File: src/rtl/cpu_isa_pkg.sv
// rtl/cpu_isa_pkg.sv - shared CPU opcode nibbles, slot classes and streamer states
package cpu_isa_pkg;

   // Idle/filler byte: Output C only touches the CPU out register, so it is harmless anywhere
   localparam logic [7:0] NOP_BYTE = 8'hB0;

   // Opcode nibbles as decoded from opcode[7:4]
   localparam logic [3:0] OP_ADD    = 4'h0;
   localparam logic [3:0] OP_SUB    = 4'h1;
   localparam logic [3:0] OP_AND    = 4'h2;
   localparam logic [3:0] OP_OR     = 4'h3;
   localparam logic [3:0] OP_XOR    = 4'h4;
   localparam logic [3:0] OP_BEQC   = 4'h5;
   localparam logic [3:0] OP_INA    = 4'h6;
   localparam logic [3:0] OP_INB    = 4'h7;
   localparam logic [3:0] OP_INMEM  = 4'h8;
   localparam logic [3:0] OP_STC    = 4'h9;
   localparam logic [3:0] OP_LDC    = 4'hA;
   localparam logic [3:0] OP_OUTC   = 4'hB;
   localparam logic [3:0] OP_OUTMEM = 4'hC;

   typedef enum logic [1:0] {
      SLOT_ONE     = 2'd0,
      SLOT_OPERAND = 2'd1,
      SLOT_FILLER  = 2'd2
   } slot_class_t;

   typedef enum logic [2:0] {
      ST_IDLE   = 3'd0,
      ST_OP     = 3'd1,
      ST_ARG    = 3'd2,
      ST_DRAIN0 = 3'd3,
      ST_DRAIN1 = 3'd4,
      ST_FIN    = 3'd5
   } stream_state_t;

   // How many byte slots the CPU control FSM consumes for an opcode
   function automatic slot_class_t slot_class(input logic [7:0] opcode);
      slot_class_t cls;
      case (opcode[7:4])
         OP_INA, OP_INB, OP_INMEM: cls = SLOT_OPERAND;
         OP_LDC, OP_OUTMEM:        cls = SLOT_FILLER;
         default:                  cls = SLOT_ONE;
      endcase
      return cls;
   endfunction

endpackage

File: src/rtl/prog_buf.sv
// rtl/prog_buf.sv - program entry register file, synchronous write, combinational read
module prog_buf #(
   parameter int DEPTH = 16,
   parameter int AW    = 4
) (
   input  logic          clk,
   input  logic          we,
   input  logic [AW-1:0] waddr,
   input  logic [15:0]   wdata,
   input  logic [AW-1:0] raddr,
   output logic [15:0]   rdata
);

   logic [15:0] mem [DEPTH];

   // Program contents survive reset on purpose so a loaded program can be rerun
   always_ff @(posedge clk) begin
      if (we) mem[waddr] <= wdata;
   end

   assign rdata = mem[raddr];

endmodule

File: src/rtl/cpu_prog_streamer.sv
// rtl/cpu_prog_streamer.sv - expands program entries into the CPU in-byte stream and captures results
module cpu_prog_streamer
   import cpu_isa_pkg::*;
#(
   parameter int         DEPTH    = 16,
   parameter int         AW       = 4,
   parameter logic [7:0] NOP_BYTE = cpu_isa_pkg::NOP_BYTE
) (
   input  logic          clk,
   input  logic          reset,
   input  logic          ld_en,
   input  logic [AW-1:0] ld_addr,
   input  logic [15:0]   ld_data,
   input  logic [4:0]    prog_len,
   input  logic          start,
   output logic          busy,
   output logic          done,
   output logic [7:0]    cpu_in,
   input  logic [7:0]    cpu_out,
   output logic          res_valid,
   output logic [7:0]    res_data
);

   stream_state_t state, state_n;
   logic [AW-1:0] pc, pc_n;
   logic [4:0]    len, len_n;
   logic [15:0]   cur_entry, cur_n;
   logic [7:0]    cpu_in_n;
   logic          busy_n, done_n;
   logic          out_slot, out_slot_n;
   logic          cap_p1, cap_p2;

   logic [AW-1:0] rd_addr;
   logic [15:0]   rd_data;
   logic [4:0]    eff_len;
   logic          last_entry;
   slot_class_t   cur_class;

   prog_buf #(.DEPTH(DEPTH), .AW(AW)) u_prog_buf (
      .clk   (clk),
      .we    (ld_en && !busy),
      .waddr (ld_addr),
      .wdata (ld_data),
      .raddr (rd_addr),
      .rdata (rd_data)
   );

   // The entry being emitted is held in cur_entry, so the single read port always looks one entry ahead
   assign rd_addr    = (state == ST_IDLE) ? '0 : pc + 1'b1;
   assign eff_len    = (prog_len > 5'(DEPTH)) ? 5'(DEPTH) : prog_len;
   assign last_entry = ({1'b0, pc} + 5'd1) == len;
   assign cur_class  = slot_class(cur_entry[15:8]);

   // Next-slot selection: opcode, operand/filler, drain NOPs, then the done pulse
   always_comb begin
      state_n    = state;
      pc_n       = pc;
      len_n      = len;
      cur_n      = cur_entry;
      cpu_in_n   = NOP_BYTE;
      busy_n     = busy;
      done_n     = 1'b0;
      out_slot_n = 1'b0;
      case (state)
         ST_IDLE: begin
            if (start) begin
               len_n = eff_len;
               pc_n  = '0;
               if (eff_len == 5'd0) begin
                  state_n = ST_FIN;
                  done_n  = 1'b1;
               end else begin
                  busy_n     = 1'b1;
                  cpu_in_n   = rd_data[15:8];
                  cur_n      = rd_data;
                  out_slot_n = (rd_data[15:12] == OP_OUTC);
                  state_n    = ST_OP;
               end
            end
         end
         ST_OP, ST_ARG: begin
            if (state == ST_OP && cur_class != SLOT_ONE) begin
               cpu_in_n = (cur_class == SLOT_OPERAND) ? cur_entry[7:0] : NOP_BYTE;
               state_n  = ST_ARG;
            end else begin
               pc_n = pc + 1'b1;
               if (last_entry) begin
                  state_n = ST_DRAIN0;
               end else begin
                  cpu_in_n   = rd_data[15:8];
                  cur_n      = rd_data;
                  out_slot_n = (rd_data[15:12] == OP_OUTC);
                  state_n    = ST_OP;
               end
            end
         end
         ST_DRAIN0: state_n = ST_DRAIN1;
         ST_DRAIN1: begin
            state_n = ST_FIN;
            busy_n  = 1'b0;
            done_n  = 1'b1;
         end
         ST_FIN:    state_n = ST_IDLE;
         default:   state_n = ST_IDLE;
      endcase
   end

   // FSM and output byte registers
   always_ff @(posedge clk) begin
      if (reset) begin
         state     <= ST_IDLE;
         pc        <= '0;
         len       <= '0;
         cur_entry <= '0;
         cpu_in    <= NOP_BYTE;
         busy      <= 1'b0;
         done      <= 1'b0;
         out_slot  <= 1'b0;
      end else begin
         state     <= state_n;
         pc        <= pc_n;
         len       <= len_n;
         cur_entry <= cur_n;
         cpu_in    <= cpu_in_n;
         busy      <= busy_n;
         done      <= done_n;
         out_slot  <= out_slot_n;
      end
   end

   // Result capture pipe: free-running so Output C results still land during drain and FIN
   always_ff @(posedge clk) begin
      if (reset) begin
         cap_p1    <= 1'b0;
         cap_p2    <= 1'b0;
         res_valid <= 1'b0;
         res_data  <= '0;
      end else begin
         cap_p1    <= out_slot;
         cap_p2    <= cap_p1;
         res_valid <= cap_p2;
         if (cap_p2) res_data <= cpu_out;
      end
   end

endmodule
File: config.mk
export PLATFORM = ihp-sg13g2
export DESIGN_NAME = cpu_prog_streamer
export DESIGN_NICKNAME = d
export VERILOG_FILES = /design/src/rtl/cpu_isa_pkg.sv /design/src/rtl/prog_buf.sv /design/src/rtl/cpu_prog_streamer.sv
export SDC_FILE = /design/constraint.sdc
export NUM_CORES = 1
export LEC_CHECK = 0
export BUFFER_PORTS_ARGS = -buffer_cell sg13g2_buf_4
export CORE_AREA = 35 35 268 271
export DETAILED_ROUTE_END_ITERATION = 12
export DIE_AREA = 0 0 303 306
export PLACE_DENSITY = 0.71
export SETUP_SLACK_MARGIN = 0.02
export SYNTH_ARGS = -nofsm -noshare
export SYNTH_HDL_FRONTEND = slang
export SYNTH_SLANG_ARGS = --single-unit
File: constraint.sdc
create_clock -name clk -period 2.6 [get_ports clk]
set_input_delay 0.26 -clock clk [delete_from_list [all_inputs] [get_ports clk]]
set_output_delay 0.26 -clock clk [all_outputs]
set_load 0.01 [all_outputs]
File: ihp-sg13g2_excerpts/config.mk
# From ihp-sg13g2/config.mk (excerpt)
# A value set with ?= is a default, which the design's own settings replace.
export DONT_USE_CELLS += \
sg13g2_lgcp_1 \
sg13g2_sighold \
sg13g2_slgcp_1 \
sg13g2_dfrbp_2
export MIN_ROUTING_LAYER    ?= Metal2
export MAX_ROUTING_LAYER    ?= Metal5
File: ihp-sg13g2_excerpts/tech.lef
# From ihp-sg13g2/lef/sg13g2_tech.lef (excerpt)
LAYER Metal1
  TYPE ROUTING ;
  DIRECTION HORIZONTAL ;
  PITCH 0.42 ;
  WIDTH 0.16 ;
END Metal1
LAYER Metal2
  TYPE ROUTING ;
  DIRECTION VERTICAL ;
  PITCH 0.48 ;
  WIDTH 0.20 ;
END Metal2
LAYER Metal3
  TYPE ROUTING ;
  DIRECTION HORIZONTAL ;
  PITCH 0.42 ;
  WIDTH 0.20 ;
END Metal3
LAYER Metal4
  TYPE ROUTING ;
  DIRECTION VERTICAL ;
  PITCH 0.48 ;
  WIDTH 0.20 ;
END Metal4
LAYER Metal5
  TYPE ROUTING ;
  DIRECTION HORIZONTAL ;
  PITCH 0.42 ;
  WIDTH 0.20 ;
END Metal5
# From ihp-sg13g2/lef/sg13g2_stdcell.lef (excerpt)
SITE CoreSite
  CLASS CORE ;
  SIZE 0.48 BY 3.78 ;
END CoreSite
File: ihp-sg13g2_excerpts/setRC.tcl
# From ihp-sg13g2/setRC.tcl (excerpt)
# kohm/um and pF/um, for estimates until the routed wires are extracted.
set_layer_rc -layer Metal2 -resistance 2.53519E-03 -capacitance 1.69121E-04
set_layer_rc -layer Metal3 -resistance 1.54329E-03 -capacitance 1.82832E-04
set_layer_rc -layer Metal4 -resistance 6.31424E-04 -capacitance 1.66454E-04
set_layer_rc -layer Metal5 -resistance 6.84051E-04 -capacitance 8.57431E-05
set_wire_rc -signal -resistance 2.07259E-03 -capacitance 1.73072E-04
set_wire_rc -clock -resistance 2.48603E-03 -capacitance 1.44812E-04
File: ihp-sg13g2_excerpts/cells.lib
/* Parts of the Liberty data used for synthesis and timing (excerpt, values as in the source). It
   holds, for a selection of cell families, the type with the most instances after synthesis of run
   1. Some cells of the worst setup path after synthesis of run 1 are included. Delay tables are
   given for some arcs of that path. Where several tables fit an arc's edges, the slowest sets its
   delay; tables that set no delay on this path are left out. Further tables are examples, with
   their first few index points only. Everything else is left out. */
/* ihp-sg13g2/lib/sg13g2_stdcell_typ_1p20V_25C.lib */
library (sg13g2_stdcell_typ_1p20V_25C) {
  delay_model : table_lookup;
  capacitive_load_unit (1,pf);
  leakage_power_unit : "1pW";
  time_unit : "1ns";
  voltage_unit : "1V";
  nom_temperature : 25;
  nom_voltage : 1.2;
  operating_conditions (sg13g2_stdcell_typ_1p20V_25C) {
    process : 1;
    temperature : 25;
    voltage : 1.2;
  }
  lu_table_template (TIMING_DELAY_7x7ds1) {
    variable_1 : input_net_transition;
    variable_2 : total_output_net_capacitance;
  }
  power_lut_template (passive_POWER_7x1ds1) {
    variable_1 : input_transition_time;
  }
  cell (sg13g2_a21o_1) {
    area : 12.7008;
    pin (X) {
      direction : "output";
      function : "((A1*A2)+B1)";
      max_capacitance : 0.3;
      timing () {
        related_pin : "A2";
        timing_sense : positive_unate;
        timing_type : combinational;
        when : "!B1";
        cell_fall (TIMING_DELAY_7x7ds1) {
          index_1 ("0.0186, 0.0966, 0.174, 0.3294, 0.6408, 1.263, 2.5074");
          index_2 ("0.001, 0.0234, 0.039, 0.0648, 0.108, 0.18, 0.3");
          values ( \
            "0.100553, 0.165033, 0.201213, 0.259171, 0.355489, 0.515701, 0.782203", \
            "0.131804, 0.196942, 0.23306, 0.291116, 0.387456, 0.548023, 0.814058", \
            "0.153553, 0.220067, 0.256482, 0.31468, 0.411171, 0.57123, 0.837844", \
            "0.18601, 0.25557, 0.292401, 0.350942, 0.447564, 0.607951, 0.87445", \
            "0.229472, 0.306266, 0.343796, 0.40263, 0.499519, 0.660145, 0.926723", \
            "0.282862, 0.371853, 0.412092, 0.472445, 0.56862, 0.728643, 0.996356", \
            "0.351107, 0.459021, 0.503041, 0.567354, 0.664991, 0.826321, 1.09324" \
          );
        }
      }
    }
    pin (A1) {
      direction : "input";
      capacitance : 0.00271758;
    }
    pin (A2) {
      direction : "input";
      capacitance : 0.00280734;
    }
    pin (B1) {
      direction : "input";
      capacitance : 0.00263163;
    }
  }
  cell (sg13g2_buf_1) {
    area : 7.2576;
    cell_leakage_power : 110.317;
    pin (X) {
      direction : "output";
      function : "A";
      max_capacitance : 0.3;
    }
    pin (A) {
      direction : "input";
      capacitance : 0.00226339;
    }
  }
  cell (sg13g2_buf_4) {
    area : 14.5152;
    pin (X) {
      direction : "output";
      function : "A";
      max_capacitance : 1.2;
      timing () {
        related_pin : "A";
        timing_sense : positive_unate;
        timing_type : combinational;
        cell_fall (TIMING_DELAY_7x7ds1) {
          index_1 ("0.0186, 0.0966, 0.174, 0.3294, 0.6408, 1.263, 2.5074");
          index_2 ("0.001, 0.0936, 0.156, 0.2592, 0.432, 0.72, 1.2");
          values ( \
            "0.0624446, 0.126646, 0.162059, 0.219971, 0.3164, 0.47678, 0.744084", \
            "0.0998451, 0.165055, 0.200625, 0.258456, 0.354944, 0.515315, 0.782426", \
            "0.124525, 0.191821, 0.227359, 0.285247, 0.381483, 0.541902, 0.809068", \
            "0.159644, 0.231784, 0.267445, 0.325087, 0.421314, 0.581694, 0.848629", \
            "0.206049, 0.287523, 0.324136, 0.381138, 0.476863, 0.636349, 0.903047", \
            "0.260422, 0.356317, 0.393672, 0.451581, 0.546171, 0.704788, 0.970741", \
            "0.316414, 0.433542, 0.476436, 0.536923, 0.632485, 0.792146, 1.05667" \
          );
        }
      }
    }
    pin (A) {
      direction : "input";
      capacitance : 0.00370215;
    }
  }
  cell (sg13g2_dfrbpq_1) {
    area : 48.9888;
    cell_leakage_power : 510.516;
    pin (Q) {
      direction : "output";
      function : "IQ";
      max_capacitance : 0.3;
    }
    pin (CLK) {
      direction : "input";
      capacitance : 0.00276968;
      internal_power () {
        rise_power (passive_POWER_7x1ds1) {
          index_1 ("0.0186, 0.0966, 0.174");
          values ( \
            "0.0110468, 0.0106605, 0.0106869" \
          );
        }
      }
    }
    pin (D) {
      direction : "input";
      capacitance : 0.00141962;
    }
    pin (RESET_B) {
      direction : "input";
      capacitance : 0.00508666;
    }
    ff (IQ,IQN) {
      clear : "RESET_B'";
      clocked_on : "CLK";
      next_state : "D";
    }
  }
  cell (sg13g2_mux2_1) {
    area : 18.144;
    cell_leakage_power : 246.339;
    pin (X) {
      direction : "output";
      function : "(!S*A0)+(S*A1)";
      max_capacitance : 0.3;
    }
    pin (A0) {
      direction : "input";
      capacitance : 0.00278055;
    }
    pin (A1) {
      direction : "input";
      capacitance : 0.00288461;
    }
    pin (S) {
      direction : "input";
      capacitance : 0.00505031;
    }
  }
  cell (sg13g2_nand2_1) {
    area : 7.2576;
    cell_leakage_power : 81.2456;
    pin (Y) {
      direction : "output";
      function : "!(A*B)";
      max_capacitance : 0.3;
    }
    pin (A) {
      direction : "input";
      capacitance : 0.00288593;
    }
    pin (B) {
      direction : "input";
      capacitance : 0.00297812;
    }
  }
  cell (sg13g2_o21ai_1) {
    area : 9.072;
    cell_leakage_power : 126.64;
    pin (Y) {
      direction : "output";
      function : "!((A1+A2)*B1)";
      max_capacitance : 0.3;
    }
    pin (A1) {
      direction : "input";
      capacitance : 0.00337155;
    }
    pin (A2) {
      direction : "input";
      capacitance : 0.0033406;
    }
    pin (B1) {
      direction : "input";
      capacitance : 0.00320963;
    }
  }
}
# Yosys cells after proc, flatten, opt, wreduce, memory -nomap -nowiden

Memory sizes are Yosys's and may differ from the RTL's.
Index checks and enable logic that the tools add are counted.
Widths: inputs -> output; s select.

Flip-flop bits (word level): 50
Memory bits (writable): 256
Input bits: 37
Output and inout bits: 19
Word-level logic and storage cells: 82
Memories kept: 1

Add/subtract/negate cells: 2
Order comparisons: 1
Eq/ne operators: 16
Mux-type cells: 35
Reduce and logical (&&, ||, !) cells: 15

Memory list:

| name           | depth | width | rd ports | clocked after memory_dff | wr ports | RTL line       | RTL |
|---|---|---|---|---|---|---|---|
| u_prog_buf.mem | 16    | 16    | 1        | 0                        | 1        | prog_buf.sv:14 | `logic [15:0] mem [DEPTH];` |

Operator list:

| kind                | count |
|---|---|
| $mux 16             | 4 |
| $mux 8              | 5 |
| $pmux 16 s2         | 1 |
| $eq 4x4->1 const B  | 4 |
| $pmux 8 s2          | 1 |
| $mux 4              | 3 |
| $pmux 3 s4          | 1 |
| $mux 1              | 10 |
| $eq 4x3->1 const B  | 2 |
| $ne 2x2->1 const B  | 4 |
| $pmux 4 s2          | 1 |
| $eq 3x2->1 const B  | 2 |
| $mux 3              | 2 |
| $pmux 1 s2          | 3 |
| $reduce_and 3->1    | 2 |
| $reduce_bool 2->1   | 3 |
| $add 4x1->5 const B | 1 |
| $eq 5x5->1          | 1 |
| $gt 5x5->1 const B  | 1 |
| $logic_not 5->1     | 1 |
| $mux 5              | 1 |
| $reduce_and 5->1    | 1 |
| $add 4x1->4 const B | 1 |
| $mux 2              | 2 |
| other kinds (10)    | 12 |

# Logic depth before layout (Yosys ltp)

Gate-level depths: netlist of run 1.

Word-level depth: 7
Gate-level depth with buffers: 12
Depth with buffers taken out: 7

# By module

A second synthesis of run 1 with hierarchy kept.

Cells, all modules: 1,003
Area total of the unflattened synthesis: 26,158.8 µm²

Modules (own cells, without submodules):

| module            | times used | cells an instance | area each (µm²) | seq. area each (µm²) |
|---|---|---|---|---|
| prog_buf          | 1          | 740               | 21,758.9        | 12,541.1 |
| cpu_prog_streamer | 1          | 263               | 4,399.9         | 2,253.5 |

# Worst setup path before layout of run 1

Ideal clock, no wire load.

Path kind: register to register
From: register pc[0]
To: register cur_entry[2]
Library setup time: 0.119 ns
Arrival: 1.310 ns
Data required time: 2.481 ns
Setup slack: 1.171 ns
Stages on the path, launching flop included: 13
Path buffers: 5
Period minus slack after synthesis: 1.429 ns
Path through: dfrbpq_1 buf_8 and2_1 buf_8 xnor2_1 buf_4 nand2_1 buf_2 buf_4 mux2_1 a22oi_1 a21oi_1 a21o_1

Longest elaborated chain between the ends: 6
Elaborated cells on any way between the ends: 12
Those cells by class: add/sub: 2; eq/ne: 2; mux: 6; reduce/logical: 1; memory: 1

RTL lines:

| element                           | RTL line                                         | RTL |
|---|---|---|
| start: declaration                | cpu_prog_streamer.sv:25                          | `logic [AW-1:0] pc, pc_n;` |
| start signal: assignment          | cpu_prog_streamer.sv:121                         | `pc <= pc_n;` |
| $add 4x1->4                       | cpu_prog_streamer.sv:49                          | `assign rd_addr = (state == ST_IDLE) ? '0 : pc + 1'b1;` |
| $mux 4                            | cpu_prog_streamer.sv:49                          |  |
| $mem_v2 16x16                     | -                                                |  |
| $mux 16, on equally long branches | cpu_prog_streamer.sv:87, cpu_prog_streamer.sv:69 |  |
| $mux 16, on equally long branches | cpu_prog_streamer.sv:82, cpu_prog_streamer.sv:66 |  |
| $pmux 16 s2                       | cpu_prog_streamer.sv:64                          | `case (state)` |
| end signal: assignment            | cpu_prog_streamer.sv:123                         | `cur_entry <= cur_n;` |
| end: declaration                  | cpu_prog_streamer.sv:27                          | `logic [15:0] cur_entry, cur_n;` |

Parallel ways exist; a longest one is shown, timed or not. The select of a mux whose other input is x is not followed.
A chain may end at the register's enable or synchronous reset.

# Final worst setup path of run 1

From: register pc[0]
To: register cpu_in[6]

Longest elaborated chain between the ends: 6
Elaborated cells on any way between the ends: 10
Those cells by class: add/sub: 2; eq/ne: 1; mux: 6; memory: 1

RTL lines:

| element                          | RTL line                                         | RTL |
|---|---|---|
| $add 4x1->4                      | cpu_prog_streamer.sv:49                          |  |
| $mux 4                           | cpu_prog_streamer.sv:49                          |  |
| $mem_v2 16x16                    | -                                                |  |
| $mux 8, on equally long branches | cpu_prog_streamer.sv:87, cpu_prog_streamer.sv:69 |  |
| $mux 8, on equally long branches | cpu_prog_streamer.sv:82, cpu_prog_streamer.sv:66 |  |
| $pmux 8 s2 *                     | cpu_prog_streamer.sv:64                          |  |
| end signal: assignment           | cpu_prog_streamer.sv:124                         | `cpu_in <= cpu_in_n;` |
| end: declaration                 | cpu_prog_streamer.sv:18                          | `output logic [7:0] cpu_in,` |

Mark *: on every way between the ends. The rest lies on a longest branch, timed or not.

# Cells and area after synthesis of run 1, for the excerpt's cell types

Instances and area:

| cell             | count | total area (µm²) |
|---|---|---|
| mux2_1           | 308   | 5,588.4 |
| dfrbpq_1         | 302   | 14,794.6 |
| buf_1            | 91    | 660.4 |
| nand2_1          | 79    | 573.4 |
| o21ai_1          | 67    | 607.8 |
| a21o_1           | 14    | 177.8 |
| buf_4            | 8     | 116.1 |
| other types (28) | 406   | 4,285.0 |
| total            | 1,275 | 26,803.5 |

# Slew, load and delay along the worst setup path after synthesis of run 1

Ideal clock, no wire load.

Path kind: register to register
Clock arrival at the launching flip-flop: 0.0000 ns

Arcs:

| cell     | pins   | transitions | slew at the input (ns) | fanout | output load (pF) | arc delay (ns) | arrival at the output (ns) |
|---|---|---|---|---|---|---|---|
| dfrbpq_1 | CLK->Q | rise->fall  | 0.0000                 | 1      | 0.0084           | 0.1635         | 0.1635 |
| buf_8    | A->X   | fall->fall  | 0.0358                 | 10     | 0.0322           | 0.0822         | 0.2457 |
| and2_1   | A->X   | fall->fall  | 0.0281                 | 1      | 0.0084           | 0.0791         | 0.3248 |
| buf_8    | A->X   | fall->fall  | 0.0376                 | 9      | 0.0299           | 0.0823         | 0.4071 |
| xnor2_1  | B->Y   | fall->fall  | 0.0273                 | 1      | 0.0036           | 0.0859         | 0.4930 |
| buf_4    | A->X   | fall->fall  | 0.0450                 | 8      | 0.0220           | 0.0898         | 0.5828 |
| nand2_1  | A->Y   | fall->rise  | 0.0325                 | 1      | 0.0027           | 0.0315         | 0.6143 |
| buf_2    | A->X   | rise->rise  | 0.0311                 | 7      | 0.0398           | 0.1217         | 0.7360 |
| buf_4    | A->X   | rise->rise  | 0.0907                 | 10     | 0.0469           | 0.1475         | 0.8834 |
| mux2_1   | S->X   | rise->fall  | 0.0646                 | 1      | 0.0030           | 0.1643         | 1.0477 |
| a22oi_1  | A2->Y  | fall->rise  | 0.0355                 | 1      | 0.0031           | 0.0802         | 1.1280 |
| a21oi_1  | A2->Y  | rise->fall  | 0.0686                 | 1      | 0.0028           | 0.0700         | 1.1980 |
| a21o_1   | A2->X  | fall->fall  | 0.0434                 | 1      | 0.0014           | 0.1118         | 1.3098 |

Arrival: 1.3098 ns
Data required time: 2.4811 ns
Setup slack: 1.1713 ns

==> results of run 1 <==
[through the flow]
stage          total power [mW]  cells  utilization  instance area [µm²]
2_1_floorplan              9.08   1576            -                29000
3_3_place_gp               9.53   1640        0.553                29700
3_5_place_dp               9.58   1640        0.553                29700
4_1_cts                    13.4   1690        0.591                31700
5_1_grt                    13.8   1690        0.591                31700
6_report                   13.4   1690        0.591                31700
[worst max-delay path, stage by stage (launching register included)]
cell and delay, ps:
dfrbpq_1 190, buf_1 150, buf_1 190, buf_1 150
buf_1 200, nor2b_1 340, nand3_1 140, nand3_1 80
a22oi_1 70, a221oi_1 270, nand2b_1 160, a21oi_1 90
[layout by cell type, fill, tap and decap left out, drive strengths merged]
cell type / n
a21o: 14
nand2: 81
nand4: 12
nor2: 61
and3: 8
nand2b: 38
xnor2: 6
nand3: 36
buf: 244
mux2: 308
a21oi: 57
or3: 5
inv: 22
or2: 4
and4: 3
nor4: 6
xor2: 4
o21ai: 67
or4: 1
nand3b: 7
nor2b: 13
and2: 14
a221oi: 31
nor3: 17
tiehi: 302
mux4: 11
dfrbpq: 302
a22oi: 16
[cell usage after synthesis]
cell type  count
buf_2         28
and4_1         3
inv_1         20
or4_1          1
nor4_1         4
nor3_1        17
nand3b_1       7
inv_2          1
o21ai_1       67
and2_1        14
nor2_1        59
xor2_1         4
buf_8          4
a21o_1        14
dfrbpq_1     302
and3_1         8
nor2_2         2
or2_1          4
buf_1         91
mux4_1        11
or3_1          5
tiehi          1
a21oi_1       57
nand2_2        2
buf_4          8
nand3_1       36
nand2b_1      38
nor4_2         2
mux2_1       308
xnor2_1        6
nor2b_1       13
nand2_1       79
nand4_1       12
a22oi_1       16
a221oi_1      31
[sequential cells by signal, summed over array words and instances, names as in the netlist]
| name | cells |
|---|---|
| cpu_in | 8 |
| len | 5 |
| busy | 1 |
| res_valid | 1 |
| pc | 4 |
| u_prog_buf.mem | 256 |
| cap_p1 | 1 |
| state | 3 |
| res_data | 8 |
| out_slot | 1 |
| cap_p2 | 1 |
| cur_entry | 12 |
| done | 1 |
[routing by layer]
metal	track usage	vias up	routed length, µm
Metal1	-	5278	-
Metal2	0.179	4816	27900
Metal3	0.130	270	25800
Metal4	0.00109	6	1730
Metal5	0	-	72
[cell families after synthesis]
| group | Yosys count | synth area share |
|---|---|---|
| compound gates | 185 | 0.0719 |
| simple gates | 306 | 0.100 |
| mux | 319 | 0.224 |
| buf+inv | 152 | 0.0463 |
| xor+xnor | 10 | 0.00542 |
| other cells | 1 | 0.000271 |
| flops | 302 | 0.552 |
[final cells by class]
type	instances	area, µm²	area share
Multi-Input combinational cell	820	10800	0.339
Inverter	21	116	0.00366
Tie cell	302	2190	0.0691
Clock inverter	1	7.26	0.000229
Timing Repair Buffer	195	1840	0.0580
Clock buffer	49	2030	0.0639
Sequential cell	302	14800	0.466
[worst paths after layout]
kind	startpoint	slack, ps	end	cells past startpoint
worst max register to register	pc[0]$_SDFFE_PP0P_	450	cpu_in[6]$_SDFF_PP0_	11
worst min register to register	cap_p1$_SDFF_PP0_	270	cap_p2$_SDFF_PP0_	1
worst max-delay path	pc[0]$_SDFFE_PP0P_	450	cpu_in[6]$_SDFF_PP0_	11
worst min-delay path	reset	120	cur_entry[14]$_SDFFE_PP0P_	2
[power groups by stage]
stage	sequential, mW	clock (mW)	combinational, mW
finish	8.02	3.84	1.54
global route	8.09	4.02	1.68
CTS	8.02	3.86	1.53
detailed placement	8.07	0	1.51
global placement	8.04	0	1.49
floorplan	7.91	0	1.17
==> results.cfg, run 1 <==
[critical_path]
crit_path_max_fanout = 8
end_kind = flip-flop
startpoint_type = flip-flop
arrival_ps = 2330
cp_data_required_time_ps = 2780
worstSetupPathType = flip-flop to flip-flop

[worst_hold_path]
hold_path_class = primary input to flip-flop

[sta]
finalSetupViolations = 0
skew_ps = 7.72
rsz0062_at_grt = false
fin_crit_sh = 0.828
drv_fanout = 0
hold-worst-slack_ps = 120
period_needed_ps = 2150
setup_tns_ps = 0
worst_pin_slew_ps = 605
hold_viol = 0
fmax_ghz = 0.465
max-slew-margin-rel = 0.759
slew_violations = 0
fin_ws_ps = 447

[floorplan]
io_pins = 56
tapCellCount = 0
rows = 61
fp.coreArea_mm2 = 0.0537
dieArea_mm2 = 0.0927
die_width_um = 303
die-height_um = 306
initial_utilization = 0.499

[cts]
tritoncts = done
cts_post_setup_buffers_inserted = 0
cts_buffers = 47
clock-sinks = 302
cts_hold_buf = 0
cts_max_path_buffers = 3
clk_pin_slew_ps = 30
insertion_delay_ps = 310
ctsHtreeMaxLevel = 3
cts_resized = 0
root_buffer = buf_8

[yosys]
synth_seq_cells = 302
synth.area.top_cells = dfrbpq_1, mux2_1, buf_1, o21ai_1, nand2_1
ys_warn_count = 1
yosys.cell_types.count = 35
postSynthCellCount = 1275
netlist_area_mm2 = 0.0268
synth_top_area_cell = dfrbpq_1
yosysSeqAreaShare = 0.552
avgSynthCellArea_um2 = 21.0
yosys.area.top_type_share = 0.552

[placement]
finalWeightedCongestion = 0.511
dp_hpwl_um = 43000
portBuffers = 55
pre_cts_ws_ps = 560

[cells_and_area]
antenna_cells = 0
syn2layout_area_growth_pct = 18.4
layout-drive-gt1-share = 0.0716
fin_nets = 1726
fillers = 2632

[power]
netSwitchingFraction = 0.180
powerDensity_mw_per_mm2 = 422
power.switching_mw = 2.42
power_leakage_nw = 1580
p_seq_frac = 0.598
peakVddDrop_mv = 4.75
pwr-share-comb = 0.115
p_int_mw = 11.0
power_frac_clock = 0.287

[global_routing]
grt_pass1_vias = 10800
grt_pass1_wl_um = 82300
grt-ovfl-total = 0
grt_max_degree = 9
grt_usage = 0.0763
antenna_found_initial = 0

[drt]
drtPass1Iterations = 4
drt_wl_total_um = 55500
drt_iter0_markers = 613
via_per_inst = 6.14
vias = 10400
ant_nets = 0
post_drt_wl_per_cell_um = 32.9
drc = 0

[status]
outcome = complete, no violations

[job]
maxCapViolations = 0
Note: power is estimated with default switching activity, not from simulation.
==> run 2, diff against run 1 <==
- PLACE_DENSITY: 0.71 -> 0.73
- clock period: 2.6 -> 1.8 ns (I/O delays scaled with it)
==> run 2 against run 1 <==
Count of clock-buffer cells in the layout unchanged. Largest cell class unchanged. Total power up 45%. Flip-flop and latch count is the same. First-iteration DRC count rose by 3.6%. Die area is the same. Non-clock buffer count grew 46. Critical path type unchanged. Combinational power up 47%. Critical path depth is 1 lower. Maximum frequency up 26%.
==> results.cfg, run 2 (same netlist as run 1, synthesis figures left out) <==
[floorplan]
fp.coreArea_mm2 = 0.0537
dieArea_mm2 = 0.0927
rows = 61
tapCellCount = 0
io_pins = 56
initial_utilization = 0.499
die_width_um = 303
die-height_um = 306

[cts]
ctsHtreeMaxLevel = 3
clk_pin_slew_ps = 30
insertion_delay_ps = 310
cts_max_path_buffers = 3
clock-sinks = 302
tritoncts = done
cts_buffers = 47
root_buffer = buf_8

[global_routing]
grt-ovfl-total = 0
grt_pass1_wl_um = 82800
grt_usage = 0.0768
antenna_found_initial = 0
grt_max_degree = 9
grt_pass1_vias = 11100

[sta]
setup_tns_ps = 0
finalSetupViolations = 0
drv_fanout = 0
rsz0062_at_grt = true
max-slew-margin-rel = 0.807
slew_violations = 0
fin_crit_sh = 0.952
worst_pin_slew_ps = 485
hold_viol = 0
fmax_ghz = 0.584
skew_ps = 3.45
period_needed_ps = 1710

[critical_path]
crit_chain = and2_2 > xnor2_1 > nand2_2 > buf_8 > buf_4 > mux2_1 > a221oi_1 > buf_2 > nand2_1 > nor4_2
worstSetupPathType = flip-flop to flip-flop
arrival_ps = 1880
end_kind = flip-flop
cp_data_required_time_ps = 1970
crit_slowest_cell = dfrbpq_1
reg2reg_depth = 10
startpoint_type = flip-flop
crit_path_max_fanout = 8
cpPeakStageDelay_ps = 240

[drt]
wl_metal3_um = 25800
dr_wl_metal4_um = 1930
drtPass1Iterations = 4
drt_iter0_markers = 635
via_per_inst = 6.10
drt_wl_total_um = 55500
vias = 10600
post_drt_wl_per_cell_um = 32.0
ant_nets = 0
drc = 0
drt-metal2-wl_um = 27900

[worst_hold_path]
hold_path_class = primary input to flip-flop
hold_depth = 3

[cells_and_area]
layout-drive-gt1-share = 0.105
top_regs = u_prog_buf.mem: 256 flops, cur_entry: 12 flops
fin_nets = 1772
largest_reg_flops = 256
top_register = u_prog_buf.mem
syn2layout_area_growth_pct = 20.9
fillers = 2605
layout_common_cells = mux2_1, dfrbpq_1, tiehi, buf_1, nand2_1
antenna_cells = 0
final_common_cell = mux2_1
final_util = 0.604

[placement]
finalWeightedCongestion = 0.508
portBuffers = 55
dp_hpwl_um = 42800

[power]
power_leakage_nw = 1560
powerDensity_mw_per_mm2 = 598
finalPower_mw = 19.4
peakVddDrop_mv = 21.5

[job]
maxCapViolations = 0

[status]
outcome = complete, no violations
-- run 2: per-layer routing --
| metal | GRT usage | share of wire |
|---|---|---|
| Metal2 | 0.181 | 0.50 |
| Metal3 | 0.129 | 0.46 |
| Metal4 | 0.00177 | 0.035 |
| Metal5 | 0 | 0 |
-- run 2: stage by stage --
step	hold slack [ps]	setup WS (ps)	instance area, µm²	std cells
4_1_cts	9.09	25.7	32300	1733
5_1_grt	4.68	7.20	32400	1736
3_5_place_dp	256	39.9	30300	1682
6_report	42.6	86.4	32400	1736
2_1_floorplan	246	371	29000	1576
3_3_place_gp	249	79.1	30300	1682
-- run 2: final cells by class --
type | count | area, µm² | share of cell area
Clock buffer | 49 | 2030 | 0.0625
Inverter | 21 | 116 | 0.00358
Tie cell | 302 | 2190 | 0.0676
Sequential cell | 302 | 14800 | 0.456
Clock inverter | 1 | 7.26 | 0.000224
Timing Repair Buffer | 241 | 2490 | 0.0769
Multi-Input combinational cell | 820 | 10800 | 0.333
-- run 2: worst paths after layout --
kind,startpoint,to,slack [ps]
worst min register to register,cap_p1$_SDFF_PP0_,cap_p2$_SDFF_PP0_,260
worst max-delay path,pc[1]$_SDFFE_PP0P_,out_slot$_SDFF_PP0_,90
worst max register to register,pc[1]$_SDFFE_PP0P_,out_slot$_SDFF_PP0_,90
worst min-delay path,cpu_out[7],res_data[7]$_SDFFE_PP0P_,40
-- run 2: timing repair --
action	4_1_cts	5_1_grt
resized for setup	0	18
hold buffers	1	0
setup buffers	0	3
hold endpoints to repair	2	0
setup endpoints to repair	0	16
-- run 2: critical path, delay by kind of cell, from the launching register on --
family,cells,cell delay (ps)
AOI/OAI and AO/OA,1,240
and+or+nand+nor,4,410
buffers and inverters,3,390
xor gates and xnor gates,1,160
muxes,1,150
DFF,1,240
-- run 2: report_power, final --
| part | internal, mW | total, mW | switching (mW) |
|---|---|---|---|
| combinational | 1.27 | 2.26 | 0.991 |
| clock | 3.59 | 5.53 | 1.95 |
| sequential | 11.0 | 11.6 | 0.547 |
| total | 15.9 | 19.4 | 3.48 |
